==> config.mk <==
export PLATFORM = ihp-sg13g2
export DESIGN_NAME = count_job_scheduler
export DESIGN_NICKNAME = d
export VERILOG_FILES = /design/src/rtl/count_job_scheduler.sv
export SDC_FILE = /design/constraint.sdc
export NUM_CORES = 1
export LEC_CHECK = 0
export BUFFER_PORTS_ARGS = -buffer_cell sg13g2_buf_2
export CAP_MARGIN = 20
export CORE_UTILIZATION = 30
export DETAILED_ROUTE_END_ITERATION = 8
export GPL_TIMING_DRIVEN = 0
export PLACE_DENSITY = 0.49
export SYNTH_ARGS = -nofsm -noshare
export SYNTH_HDL_FRONTEND = slang
export SYNTH_SLANG_ARGS = --single-unit
==> constraint.sdc <==
create_clock -name clk -period 1.4 [get_ports clk]
set_clock_uncertainty 0.15 [all_clocks]
set_input_delay 0 -clock clk [delete_from_list [all_inputs] [get_ports clk]]
set_output_delay 0 -clock clk [all_outputs]
set_load 0.005 [all_outputs]
==> src/rtl/count_job_scheduler.sv <==
// count_job_scheduler
//   Lets NUM_REQ requesters share one CNT_W-bit run counter. A round-robin
//   arbiter hands the counter to one requester at a time. The counter then
//   steps through 0..len for that requester, and a done pulse is returned to it.
//
// Ports
//   clk     in   clock, all state on rising edge
//   rst_n   in   asynchronous active-low reset
//   req     in   [NUM_REQ]        per-requester job request (level)
//   len     in   [NUM_REQ*CNT_W]  job length, slice i = len[i*CNT_W +: CNT_W]
//   abort   in   ends the current job with no done; in IDLE, blocks the grant
//   grant   out  [NUM_REQ]        one-hot owner of the counter (registered)
//   cur_id  out  [clog2(NUM_REQ)] index of the current/last owner (registered)
//   busy    out  high while a job is running (registered)
//   count   out  [CNT_W]          shared counter (registered)
//   done    out  [NUM_REQ]        completion pulse to the owner (combinational)
module count_job_scheduler #(
    parameter int NUM_REQ = 4,
    parameter int CNT_W   = 4
) (
    input  logic                       clk,
    input  logic                       rst_n,
    input  logic [NUM_REQ-1:0]         req,
    input  logic [NUM_REQ*CNT_W-1:0]   len,
    input  logic                       abort,
    output logic [NUM_REQ-1:0]         grant,
    output logic [$clog2(NUM_REQ)-1:0] cur_id,
    output logic                       busy,
    output logic [CNT_W-1:0]           count,
    output logic [NUM_REQ-1:0]         done
);
    localparam int ID_W = $clog2(NUM_REQ);

    typedef enum logic [1:0] {
        IDLE = 2'b00,
        RUN  = 2'b01
    } state_t;

    state_t                         state, state_nxt;
    logic   [ID_W-1:0]              last;
    logic   [CNT_W-1:0]             target;
    logic   [NUM_REQ-1:0][CNT_W-1:0] len_a;
    logic                           pick_vld;
    logic   [ID_W-1:0]              pick_id;
    logic   [ID_W:0]                srch;
    logic                           start;
    logic                           at_tgt;
    logic                           fin;

    assign len_a  = len;
    assign at_tgt = (count == target);
    assign fin    = (state == RUN) && at_tgt && !abort;

    // Round-robin search: start one past the last owner and wrap. The
    // search index is one bit wider so that last+i does not overflow before
    // the wrap.
    always_comb begin
        pick_vld = 1'b0;
        pick_id  = '0;
        srch     = '0;
        for (int i = 1; i <= NUM_REQ; i++) begin
            srch = {1'b0, last} + (ID_W+1)'(i);
            if (srch >= (ID_W+1)'(NUM_REQ))
                srch = srch - (ID_W+1)'(NUM_REQ);
            if (!pick_vld && req[srch[ID_W-1:0]]) begin
                pick_vld = 1'b1;
                pick_id  = srch[ID_W-1:0];
            end
        end
    end

    always_ff @(posedge clk or negedge rst_n) begin
        if (!rst_n) state <= IDLE;
        else        state <= state_nxt;
    end

    always_comb begin
        state_nxt = state;
        start     = 1'b0;
        case (state)
            IDLE: if (pick_vld && !abort) begin
                state_nxt = RUN;
                start     = 1'b1;
            end
            RUN:  if (abort || at_tgt) state_nxt = IDLE;
            default: state_nxt = IDLE;
        endcase
    end

    // The job parameters are latched at grant time. A later change to len
    // only affects the next grant.
    always_ff @(posedge clk or negedge rst_n) begin
        if (!rst_n) begin
            grant  <= '0;
            cur_id <= '0;
            last   <= ID_W'(NUM_REQ-1);
            target <= '0;
            count  <= '0;
            busy   <= 1'b0;
        end else begin
            busy <= (state_nxt == RUN);
            if (start) begin
                grant  <= {{(NUM_REQ-1){1'b0}}, 1'b1} << pick_id;
                cur_id <= pick_id;
                last   <= pick_id;
                target <= len_a[pick_id];
                count  <= '0;
            end else if (state == RUN) begin
                // The count holds on abort or at target, so it never wraps.
                if (state_nxt == IDLE) grant <= '0;
                else                   count <= count + 1'b1;
            end
        end
    end

    for (genvar g = 0; g < NUM_REQ; g++) begin : g_done
        assign done[g] = fin && (cur_id == ID_W'(g));
    end

endmodule

=== Word level (Yosys, flattened, before mapping) ===
Cells that the tools add are included.

* Add/sub/neg operators: 9
* $mul: 0
* Divide/modulo/power cells: 0
* Magnitude comparators: 9
* Equality and inequality tests: 7
* Shift-type cells: 1
* Muxes and demuxes: 33
* Bitwise gates (word level): 0
* Reduce and logical (&&, ||, !) cells: 22

{| class="wikitable"
|+ Operator list
! cell !! number
|-
| $mux W4 || 7
|-
| $mux W2 || 10
|-
| $lt A2 B3 Y1 const B || 5
|-
| $ge A3 B3 Y1 const B || 4
|-
| $logic_and A1 B1 Y1 || 10
|-
| $mux W1 || 10
|-
| $bmux W1 S2 || 4
|-
| $bmux W4 S2 || 1
|-
| $sub A2 B1 Y2 const B || 4
|-
| $add A2 B2 Y3 const B || 2
|-
| $eq A2 B1 Y1 const B || 3
|-
| $logic_not A2 Y1 || 3
|-
| $add A4 B1 Y4 const B || 1
|-
| $eq A2 B2 Y1 const B || 2
|-
| $eq A4 B4 Y1 || 1
|-
| $logic_not A1 Y1 || 4
|-
| $pmux W2 S2 || 1
|-
| $reduce_and A2 Y1 || 2
|-
| $reduce_bool A2 Y1 || 2
|-
| $shl A1 B2 Y4 const A || 1
|-
| $add A2 B1 Y3 const B || 1
|-
| $add A2 B3 Y3 const B || 1
|-
| $ne A2 B2 Y1 const B || 1
|-
| $logic_or A1 B1 Y1 || 1
|}

* Register bits: 19
* Bits in latches: 0
* Memory bits (writable): 0
* Memory bits (read-only): 0
* Bits of input ports: 23
* Logic and storage cells: 88
* Memories kept: 0

=== Depth between registers and ports, before layout ===
Gate-level depths: netlist of run 1.

* Depth after elaboration: 22
* Depth in mapped cells: 7

=== Worst setup path after synthesis of run 1 ===
Ideal clock, no wire load.

* Kind: reg2reg
* From: register last[1]
* To: register target[0]
* Library setup time: 144 ps
* Data arrival time: 899 ps
* Setup slack: 207 ps
* Cell stages (with the launch flop): 8
* Buffers on the path: 2
* Period minus slack after synthesis: 1193 ps
* Path through: dfrbpq_1 > buf_8 > mux2_1 > a22oi_1 > o21ai_1 > buf_4 > a221oi_1 > a221oi_1

* Cells in the longest elaborated chain, start to end: 18
* Elaborated cells on any way between the ends: 43
* Classes of those cells: 8 x add/sub; 4 x order compare; 24 x mux; 7 x reduce/logical

{| class="wikitable"
|+ Ends and longest elaborated chain
! item !! RTL line !! source
|-
| start: declaration || 40 || <nowiki>logic [ID_W-1:0] last;</nowiki>
|-
| start signal: assignment || 96 || <nowiki>last <= ID_W'(NUM_REQ-1);</nowiki>
|-
| start signal: assignment || 105 || <nowiki>last <= pick_id;</nowiki>
|-
| $add A2 B1 Y3 || 62 || <nowiki>srch = {1'b0, last} + (ID_W+1)'(i);</nowiki>
|-
| $ge A3 B3 Y1 or $sub A2 B1 Y2 (tied branches) || 63, 64 ||
|-
| $mux W2 || 63 || <nowiki>if (srch >= (ID_W+1)'(NUM_REQ))</nowiki>
|-
| $bmux W1 S2 || 65 || <nowiki>if (!pick_vld && req[srch[ID_W-1:0]]) begin</nowiki>
|-
| $mux W1 (implied by the code) || 65 ||
|-
| $mux W1 || 65 ||
|-
| $logic_not A1 Y1 || 65 ||
|-
| $logic_and A1 B1 Y1 || 65 ||
|-
| (+2 left out) || - ||
|-
| $logic_and A1 B1 Y1 || 65 ||
|-
| $mux W1 || 65 ||
|-
| $logic_not A1 Y1 || 65 ||
|-
| $logic_and A1 B1 Y1 || 65 ||
|-
| $mux W1 || 65 ||
|-
| $logic_and A1 B1 Y1 || 81 || <nowiki>IDLE: if (pick_vld && !abort) begin</nowiki>
|-
| $mux W1 || 81 ||
|-
| $mux W1 || 80 || <nowiki>case (state)</nowiki>
|-
| end signal: assignment || 106 || <nowiki>target <= len_a[pick_id];</nowiki>
|-
| end: declaration || 41 || <nowiki>logic [CNT_W-1:0] target;</nowiki>
|}

Several ways; a longest one is shown, not always the timed one. The select of a mux whose other input is x is not followed.
A chain may end at the register's enable or synchronous reset.

=== Final worst setup path of run 1 ===
* From: register count[1]
* To: output port done[2]

* Cells in the longest elaborated chain, start to end: 4

{| class="wikitable"
|+ Ends and longest elaborated chain
! item !! RTL line !! source
|-
| start: declaration || 29 || <nowiki>output logic [CNT_W-1:0] count,</nowiki>
|-
| start signal: assignment || 111 || <nowiki>else count <= count + 1'b1;</nowiki>
|-
| $eq A4 B4 Y1 || 51 || <nowiki>assign at_tgt = (count == target);</nowiki>
|-
| $logic_and A1 B1 Y1 (2 in a row) || 52 || <nowiki>assign fin = (state == RUN) && at_tgt && !abort;</nowiki>
|-
| $logic_and A1 B1 Y1 || 117 || <nowiki>assign done[g] = fin && (cur_id == ID_W'(g));</nowiki>
|-
| end: declaration || 30 || <nowiki>output logic [NUM_REQ-1:0] done</nowiki>
|}

No other way between the ends.

==> results of run 1 <==
==> power by group <==
| part | internal [mW] | switching (mW) | total (mW) |
|---|---|---|---|
| clock | 0.137 | 0.111 | 0.249 |
| combinational | 0.366 | 0.272 | 0.639 |
| sequential | 0.922 | 0.113 | 1.04 |
==> stage by stage <==
step	setup TNS, ps	setup slack, ps	total power [mW]
floorplan	0	207	1.39
global placement	0	84.8	1.58
detailed placement	-250	-87.5	1.60
CTS	0	27.8	1.90
global route	0	9.17	2.07
finish	0	91.4	1.92
==> Yosys cell counts (all sizes together), types with 4 or more instances <==
library cell and number:
dfrbpq 17, and3 9, nand2b 6, a22oi 5, or2 4, inv 11, nor2 5, buf 4
nand2 6, xnor2 4, a221oi 8, o21ai 9
==> worst max-delay path, cell delays in order, from the launching register on <==
cell and delay, ps:
dfrbpq_1 240, xnor2_1 120, nand4_1 180, nand2b_2 170
or2_1 130, nor2_1 60, buf_2 80
==> sequential cells by signal, summed over array words and instances, names as in the netlist <==
name    count
last        2
cur_id      2
grant       4
target      4
count       4
state       1
==> path summary, 6_finish.rpt <==
path | startpoint | to | depth (start not counted)
max | count[1]$_DFFE_PN0P_ | done[2] | 6
min | req[1] | last[1]$_DFFE_PN1P_ | 4
max reg2reg | last[1]$_DFFE_PN1P_ | target[2]$_DFFE_PN0P_ | 7
min reg2reg | grant[1]$_DFFE_PN0P_ | grant[1]$_DFFE_PN0P_ | 2
max in group asynchronous | rst_n | grant[0]$_DFFE_PN0P_ | 4
min in group asynchronous | rst_n | grant[2]$_DFFE_PN0P_ | 2
==> layer usage <==
metal   vias to the layer above  global-route usage, %  share of wire (%)
Metal5                        -                      0                  0
Metal2                      473                   13.2                 55
Metal3                       24                   7.74                 43
Metal4                        0                      0                2.5
Metal1                      570                      -                  -
==> cell type report <==
cell class,instances,area (um2)
multi-input cells,82,898
clock buffers,5,72.6
inverters,11,59.9
repair buffers,66,749
flip-flops and latches,17,836
plain buffers,3,29.0
clock inverters,3,16.3
fillers,365,3220
==> timing repair <==
action                                 CTS  global route
hold buffers                            18             0
setup buffers                            2             5
pin swaps                                2             3
resized for setup                        2             4
endpoints found under the hold margin   12             0
setup endpoints to repair                8             6
==> cells by family (layout without fill, tap and decap cells) <==
family / after synthesis / count (layout) / share of synthesized area, %
and+or+nand+nor: 47 / 47 / 25.6
AOI/OAI and AO/OA: 28 / 28 / 17.3
DFF: 17 / 17 / 45.3
buffers and inverters: 15 / 88 / 6.12
xor gates and xnor gates: 6 / 6 / 4.74
muxes: 1 / 1 / 0.987
==> impl_metrics.tcl, run 1 <==
set metrics [dict create \
    synth_area_per_cell_um2 16.1 \
    finalNetCount 209 \
    slew_viol_final 0 \
    fp.dieW_um 113 \
    dieArea_um2 12800 \
    insertedDiodeCount 0 \
    h-tree-depth 2 \
    slew-limit-headroom_pct 85.4 \
    crit_type "reg -> out" \
    die_h_um 113 \
    drc 0 \
    fin_util_pct 45.3 \
    place_inst 155 \
    coreArea_um2 5880 \
    cts.sinks 17 \
    well_tap_count 0 \
    rsz0062_at_grt "false" \
    clk_pin_slew_ps 40 \
    wl_per_cell_um 23.8 \
    hold_class "in -> reg" \
    final_cell_mix "buf_2 (37), dlygate4sd3_1 (18), dfrbpq_1 (15)" \
    fin_area_um2 2660 \
    p_per_area_nw_per_um2 722 \
    ys.flop_type "dfrbpq_1" \
    start_util_pct 31.3 \
    finalCritPeriodShare_pct 93.5 \
    setup_viol 0 \
    status "finished, final reports clean" \
    grt_pass1_vias 1124 \
    required_ps 1250 \
    ys_seq_area_share_pct 45.3 \
    place_congestion 0.546 \
    drv_fanout 0 \
    io_buffer_count 37 \
    worstPathMaxFanout 5 \
    grt_overflow_total 0 \
    cts_root_buffer "buf_4" \
    fin_crit_ps 1310 \
    syn_inst 114 \
    antenna_left 0 \
    p_leak_nw 218 \
    rrSetupSlack_ps 110 \
    grt_pass1_wl_mm 7.06 \
    worstSkewPairLatency_ps 180 \
    grt_max_degree 9 \
    netlist.area_leader.share_pct 45.3 \
    dr_wl_metal3_mm 1.90 \
    ys_top_cells_by_area "dfrbpq_1 (45%), a221oi_1 (6.3%), and3_1 (6.2%)" \
    antenna_found_initial 0 \
    ys_ff_latch 17 \
    timing.hold.ws_ps 81.1 \
    worstMarginPinSlew_ps 366 \
    io_pins 38 \
    grt_use_total_pct 5.08 \
    synth_area_um2 1840 \
    ir_drop_mv 3.60 \
    placed_area_um2 2200 \
    via_count 1067 \
    drive_above_1_share_pct 27.3 \
    arrival_ps 1160 \
    final_common_cell "buf_2" \
    cts_buffers 5 \
    max_freq_ghz 0.764 \
    yosys.area.top_type "dfrbpq_1" \
    firstDrtPassIters 4 \
    syn_nets 137 \
    dr.first_iter.drc_count 52 \
    via_per_inst 5.71 \
    rows 20 \
    drt-metal2-wl_mm 2.43 \
    syn_to_final_growth_pct 44.8 \
    drt_wl_total_mm 4.45 \
    yosys_warnings 1 \
    ctsLongestPathBuffers 2 \
    hold_violations 0 \
    cts_tree "done" \
    worstSetupEndpointType "output pin" \
    dr_wl_metal4_um 111 \
    max-cap-violations 0 \
    ys_types 28 \
    dp_hpwl_mm 3.24 \
    start_kind "flip-flop" \
    fin_cells 187 \
]
No activity file was read; power rests on OpenSTA's default activity.
==> run 2: changes to the inputs <==
- REMOVE_ABC_BUFFERS: unset -> 1
==> run 2 against run 1 <==
Against the previous run:
- clock-buffer cell count did not move
- sequential power barely moved
- critical path depth did not move
- sequential share of layout area rose by 0.54 points
- cell area fell by 1.9%
- maximum frequency rose by 2.8%
- non-clock buffer count fell by 2
- wire length rose by 0.27%
- via count rose by 1.9%
- hold slack improved by 8.9 ps
- clock power rose by 3%
- critical path type unchanged
- largest power group unchanged
==> impl_metrics.tcl, run 2 (synthesized netlist as in run 1, its figures left out) <==
set metrics [dict create \
    place_inst 153 \
    worstMarginPinSlew_ps 366 \
    well_tap_count 0 \
    die_h_um 113 \
    grt_pass1_wl_mm 7.03 \
    worstSetupEndpointType "output pin" \
    h-tree-depth 2 \
    grt_use_total_pct 5.08 \
    finalNetCount 207 \
    dr_wl_metal4_um 95 \
    rows 20 \
    p_leak_nw 218 \
    top_regs "count (4), grant (4), target (4)" \
    max-cap-violations 0 \
    start_util_pct 31.3 \
    critPathSlowestCell "dfrbpq_1" \
    max_freq_ghz 0.786 \
    required_ps 1250 \
    dp_hpwl_mm 3.27 \
    cts_buffers 5 \
    antenna_found_initial 0 \
    fillCellCount 371 \
    grt_max_degree 9 \
    timing.hold.ws_ps 90.0 \
    dieArea_um2 12800 \
    coreArea_um2 5880 \
    dr_wl_metal3_mm 1.88 \
    slew-limit-headroom_pct 85.4 \
    io_pins 38 \
    crit_type "reg -> out" \
    ir_drop_mv 9.07 \
    drt_wl_total_mm 4.46 \
    insertedDiodeCount 0 \
    drc 0 \
    firstDrtPassIters 4 \
    io_buffer_count 37 \
    cts.sinks 17 \
    dr.first_iter.drc_count 54 \
    final_common_cell "buf_2" \
    cts_root_buffer "buf_4" \
    cts_tree "done" \
    fin_util_pct 44.4 \
    fin_crit_ps 1270 \
    final_cell_mix "buf_2 (39), dlygate4sd3_1 (18), dfrbpq_1 (16)" \
    place_congestion 0.549 \
    path_cells "xnor2_1 > nand4_1 > nand2b_1 > or2_1 > nor2_1 > buf_2" \
    hold_class "in -> reg" \
    drv_fanout 0 \
    status "finished, final reports clean" \
    p_per_area_nw_per_um2 720 \
    fp.dieW_um 113 \
    critPathMaxStageDelay_ps 260 \
    start_kind "flip-flop" \
    syn_to_final_growth_pct 42.1 \
    multi_input_area_um2 893 \
    drt-metal2-wl_mm 2.48 \
    fin_cells 185 \
    hold_violations 0 \
    grt_pass1_vias 1116 \
    wl_per_cell_um 24.1 \
    seqCellArea_um2 835 \
    via_count 1087 \
    via_per_inst 5.88 \
    worstSkewPairLatency_ps 190 \
    antenna_left 0 \
    clk_pin_slew_ps 40 \
    arrival_ps 1120 \
    setup_viol 0 \
    worstPathMaxFanout 6 \
    ctsLongestPathBuffers 2 \
    slew_viol_final 0 \
    grt_overflow_total 0 \
    finalCritPeriodShare_pct 90.9 \
    drive_above_1_share_pct 26.5 \
]
run 2: changes by cell type in the layout (fill, tap and decap cells not counted):
cell	change
buf_2	+2
nand2b_1	+1
buf_8	-2
dfrbpq_1	+1
dfrbpq_2	-1
nand2b_2	-1
buf_1	-2
run 2: final cells by class:
| class | count | area share [%] |
|---|---|---|
| flip-flops and latches | 17 | 32.0 |
| clock inverters | 3 | 0.625 |
| clock buffers | 5 | 2.78 |
| multi-input cells | 82 | 34.2 |
| inverters | 11 | 2.29 |
| repair buffers | 67 | 28.1 |
run 2: power by group:
group | internal [mW] | switching (mW)
Combinational | 0.327 | 0.266
Clock | 0.137 | 0.118
Sequential | 0.919 | 0.113
run 2: routing by layer:
layer   track usage, %  part of all wire (%)
Metal2            13.4                    56
Metal3            7.62                    42
Metal4               0                   2.1
Metal5               0                     0
run 2: final timing paths:
check / from / cells after the start / slack (ps) / to
hold reg to reg: grant[1]$_DFFE_PN0P_ / 2 / 150 / grant[1]$_DFFE_PN0P_
max in group asynchronous: rst_n / 3 / 590 / cur_id[1]$_DFFE_PN0P_
setup reg to reg: last[1]$_DFFE_PN1P_ / 6 / 140 / grant[3]$_DFFE_PN0P_
setup / recovery: count[0]$_DFFE_PN0P_ / 6 / 130 / done[3]
hold / removal: req[1] / 4 / 90 / last[1]$_DFFE_PN1P_
min in group asynchronous: rst_n / 2 / 200 / grant[3]$_DFFE_PN0P_
run 2: worst max-delay path, delay by kind of cell, from the launching register on:
kind / cells / cell delay (ps)
xor gates and xnor gates: 1 / 120
buffers and inverters: 1 / 80
DFF: 1 / 260
and+or+nand+nor: 4 / 470
run 2: metrics by stage:
stage          cell area (um2)  setup WS (ps)  total power [mW]  TNS [ps]
4_1_cts                   2560           36.7              1.86         0
3_3_place_gp              2120          -76.4              1.53      -290
2_1_floorplan             1790            158              1.34         0
6_report                  2610            127              1.88         0
5_1_grt                   2610          -6.96              2.00     -6.96
3_5_place_dp              2160          -73.1              1.56      -192
run 2: what timing repair did:
action | 4_1_cts | 5_1_grt
endpoints found under the hold margin | 13 | 0
hold buffers | 18 | 0
gates resized for setup | 3 | 1
setup buffers | 1 | 5
setup endpoints to repair | 6 | 4
pin swaps | 1 | 1
==> run 3: changes to the inputs <==
- CORE_MARGIN: unset -> 24
==> run 3 against run 2 <==
Against the previous run:
- clock-buffer cell count stayed put
- first-iteration DRC count is 31% lower
- critical endpoint unchanged
- sequential cell count stayed put
- combinational power is 7.6% lower
- wire length is 0.40% lower
- power is 2.5% lower
- cell count is 2.7% lower
- worst setup slack worse by 29 ps
- non-clock buffer count is 5 lower
==> impl_metrics.tcl, run 3 (synthesized netlist as in run 1, its figures left out) <==
set metrics [dict create \
    status "finished, final reports clean" \
    via_per_inst 5.44 \
    max_freq_ghz 0.768 \
    ctsLongestPathBuffers 2 \
    io_pins 38 \
    hold_class "in -> reg" \
    dr_wl_metal4_um 0 \
    path_cells "xnor2_1 > nand4_1 > nand2b_1 > or2_1 > nor2_1 > buf_2" \
    seqPwrFrac_pct 56.5 \
    io_buffer_count 37 \
    p_leak_nw 223 \
    drt-metal2-wl_mm 2.42 \
    slew-limit-headroom_pct 85.2 \
    grt_max_degree 9 \
    fillCellCount 385 \
    h-tree-depth 2 \
    die_h_um 126 \
    finalNetCount 202 \
    worstMarginPinSlew_ps 371 \
    power.share.switching_pct 26.1 \
    cts.sinks 17 \
    cts_buffers 5 \
    final_cell_mix "buf_2 (38), dlygate4sd3_1 (18), dfrbpq_1 (16)" \
    drive_above_1_share_pct 25.6 \
    critPathMaxStageDelay_ps 250 \
    grt_pass1_wl_mm 6.99 \
    worstPathMaxFanout 6 \
    timing.hold.ws_ps 77.0 \
    fin_crit_ps 1300 \
    seqCellArea_um2 835 \
    dieArea_um2 15900 \
    multi_input_area_um2 893 \
    worstSkewPairLatency_ps 180 \
    antenna_found_initial 0 \
    drc 0 \
    slew_viol_final 0 \
    finalCritPeriodShare_pct 93.0 \
    rsz0062_at_grt "false" \
    power_frac_clock_pct 13.6 \
    crit_type "reg -> out" \
    p_per_area_nw_per_um2 717 \
    coreArea_um2 5910 \
    netSwitchingPower_mw 0.479 \
    place_congestion 0.534 \
    grt_use_total_pct 4.03 \
    cts_tree "done" \
    drt_wl_total_mm 4.44 \
    required_ps 1250 \
    max-cap-violations 0 \
    pwr-share-comb_pct 29.9 \
    cts_root_buffer "buf_4" \
    start_kind "flip-flop" \
    critPathSlowestCell "dfrbpq_1" \
    rows 20 \
    dp_hpwl_mm 3.50 \
    firstDrtPassIters 4 \
    antenna_left 0 \
    grt_overflow_total 0 \
    hold_violations 0 \
    clk_pin_slew_ps 40 \
    arrival_ps 1150 \
    dr.first_iter.drc_count 37 \
    fp.dieW_um 126 \
    final_common_cell "buf_2" \
    grt_pass1_vias 1079 \
    start_util_pct 31.1 \
    insertedDiodeCount 0 \
    fin_util_pct 43.3 \
    wl_per_cell_um 24.7 \
    well_tap_count 0 \
    dr_wl_metal3_mm 2.02 \
    ir_drop_mv 4.06 \
    worstSetupEndpointType "output pin" \
    syn_to_final_growth_pct 39.2 \
    via_count 980 \
    cell_internal_pwr_mw 1.35 \
    drv_fanout 0 \
    top_regs "count (4), grant (4), target (4)" \
    setup_viol 0 \
]
[run 3: cell types whose count changed in the layout (fill, tap and decap cells not counted), sizes merged]
cell  previous run  this run
buf             54        49
[run 3: layer usage]
metal	vias to the layer above	track usage, %	share of wire (%)
Metal5	-	0	0
Metal4	0	0	0
Metal3	0	6.52	45
Metal2	427	10.0	55
Metal1	553	-	-
[run 3: repair_timing]
item | 4_1_cts | 5_1_grt
hold buffers | 18 | 0
cloned | 0 | 0
setup buffers | 1 | 0
endpoints found under the setup margin | 2 | 5
pin swaps | 1 | 0
hold endpoints to repair | 12 | 0
gates resized for setup | 0 | 2
[run 3: cell type report]
type / instances / area share [%]
clock inverters: 3 / 0.638
inverters: 11 / 2.34
repair buffers: 62 / 26.7
multi-input cells: 82 / 34.9
clock buffers: 5 / 2.84
flip-flops and latches: 17 / 32.6
[run 3: worst max-delay path: cells and delay by family, from the launching register on]
kind,cells,cell delay (ps)
buf+inv,1,90
simple gates,4,520
flops,1,250
xor+xnor,1,120
[run 3: power groups by stage]
stage / clock network (mW) / logic, mW / registers [mW]
6_report: 0.250 / 0.548 / 1.04
3_3_place_gp: 0 / 0.496 / 1.04
5_1_grt: 0.284 / 0.616 / 1.06
4_1_cts: 0.258 / 0.556 / 1.04
3_5_place_dp: 0 / 0.522 / 1.04
2_1_floorplan: 0 / 0.321 / 1.02
[run 3: final timing paths]
path                       slack (ps)                  from  cells past startpoint                    end
min                                80                req[1]                      4    last[1]$_DFFE_PN1P_
max in group asynchronous         590                 rst_n                      3  cur_id[1]$_DFFE_PN0P_
min in group asynchronous         210                 rst_n                      2   grant[3]$_DFFE_PN0P_
max reg2reg                       110   last[1]$_DFFE_PN1P_                      6  target[3]$_DFFE_PN0P_
min reg2reg                       150  grant[2]$_DFFE_PN0P_                      2   grant[2]$_DFFE_PN0P_
max                               100  count[0]$_DFFE_PN0P_                      6                done[3]
[run 3: metrics by stage]
step / power (mW) / instances / setup TNS (ps) / cell area [um2] / setup slack, ps
final: 1.83 / 180 / 0 / 2560 / 98.6
after global routing: 1.96 / 180 / 0 / 2560 / 2.32
after CTS: 1.85 / 180 / 0 / 2550 / 10.2
after detailed placement: 1.57 / 153 / 0 / 2160 / 29.9
after global placement: 1.53 / 147 / -273 / 2120 / -69.6
after floorplan: 1.34 / 110 / 0 / 1790 / 158
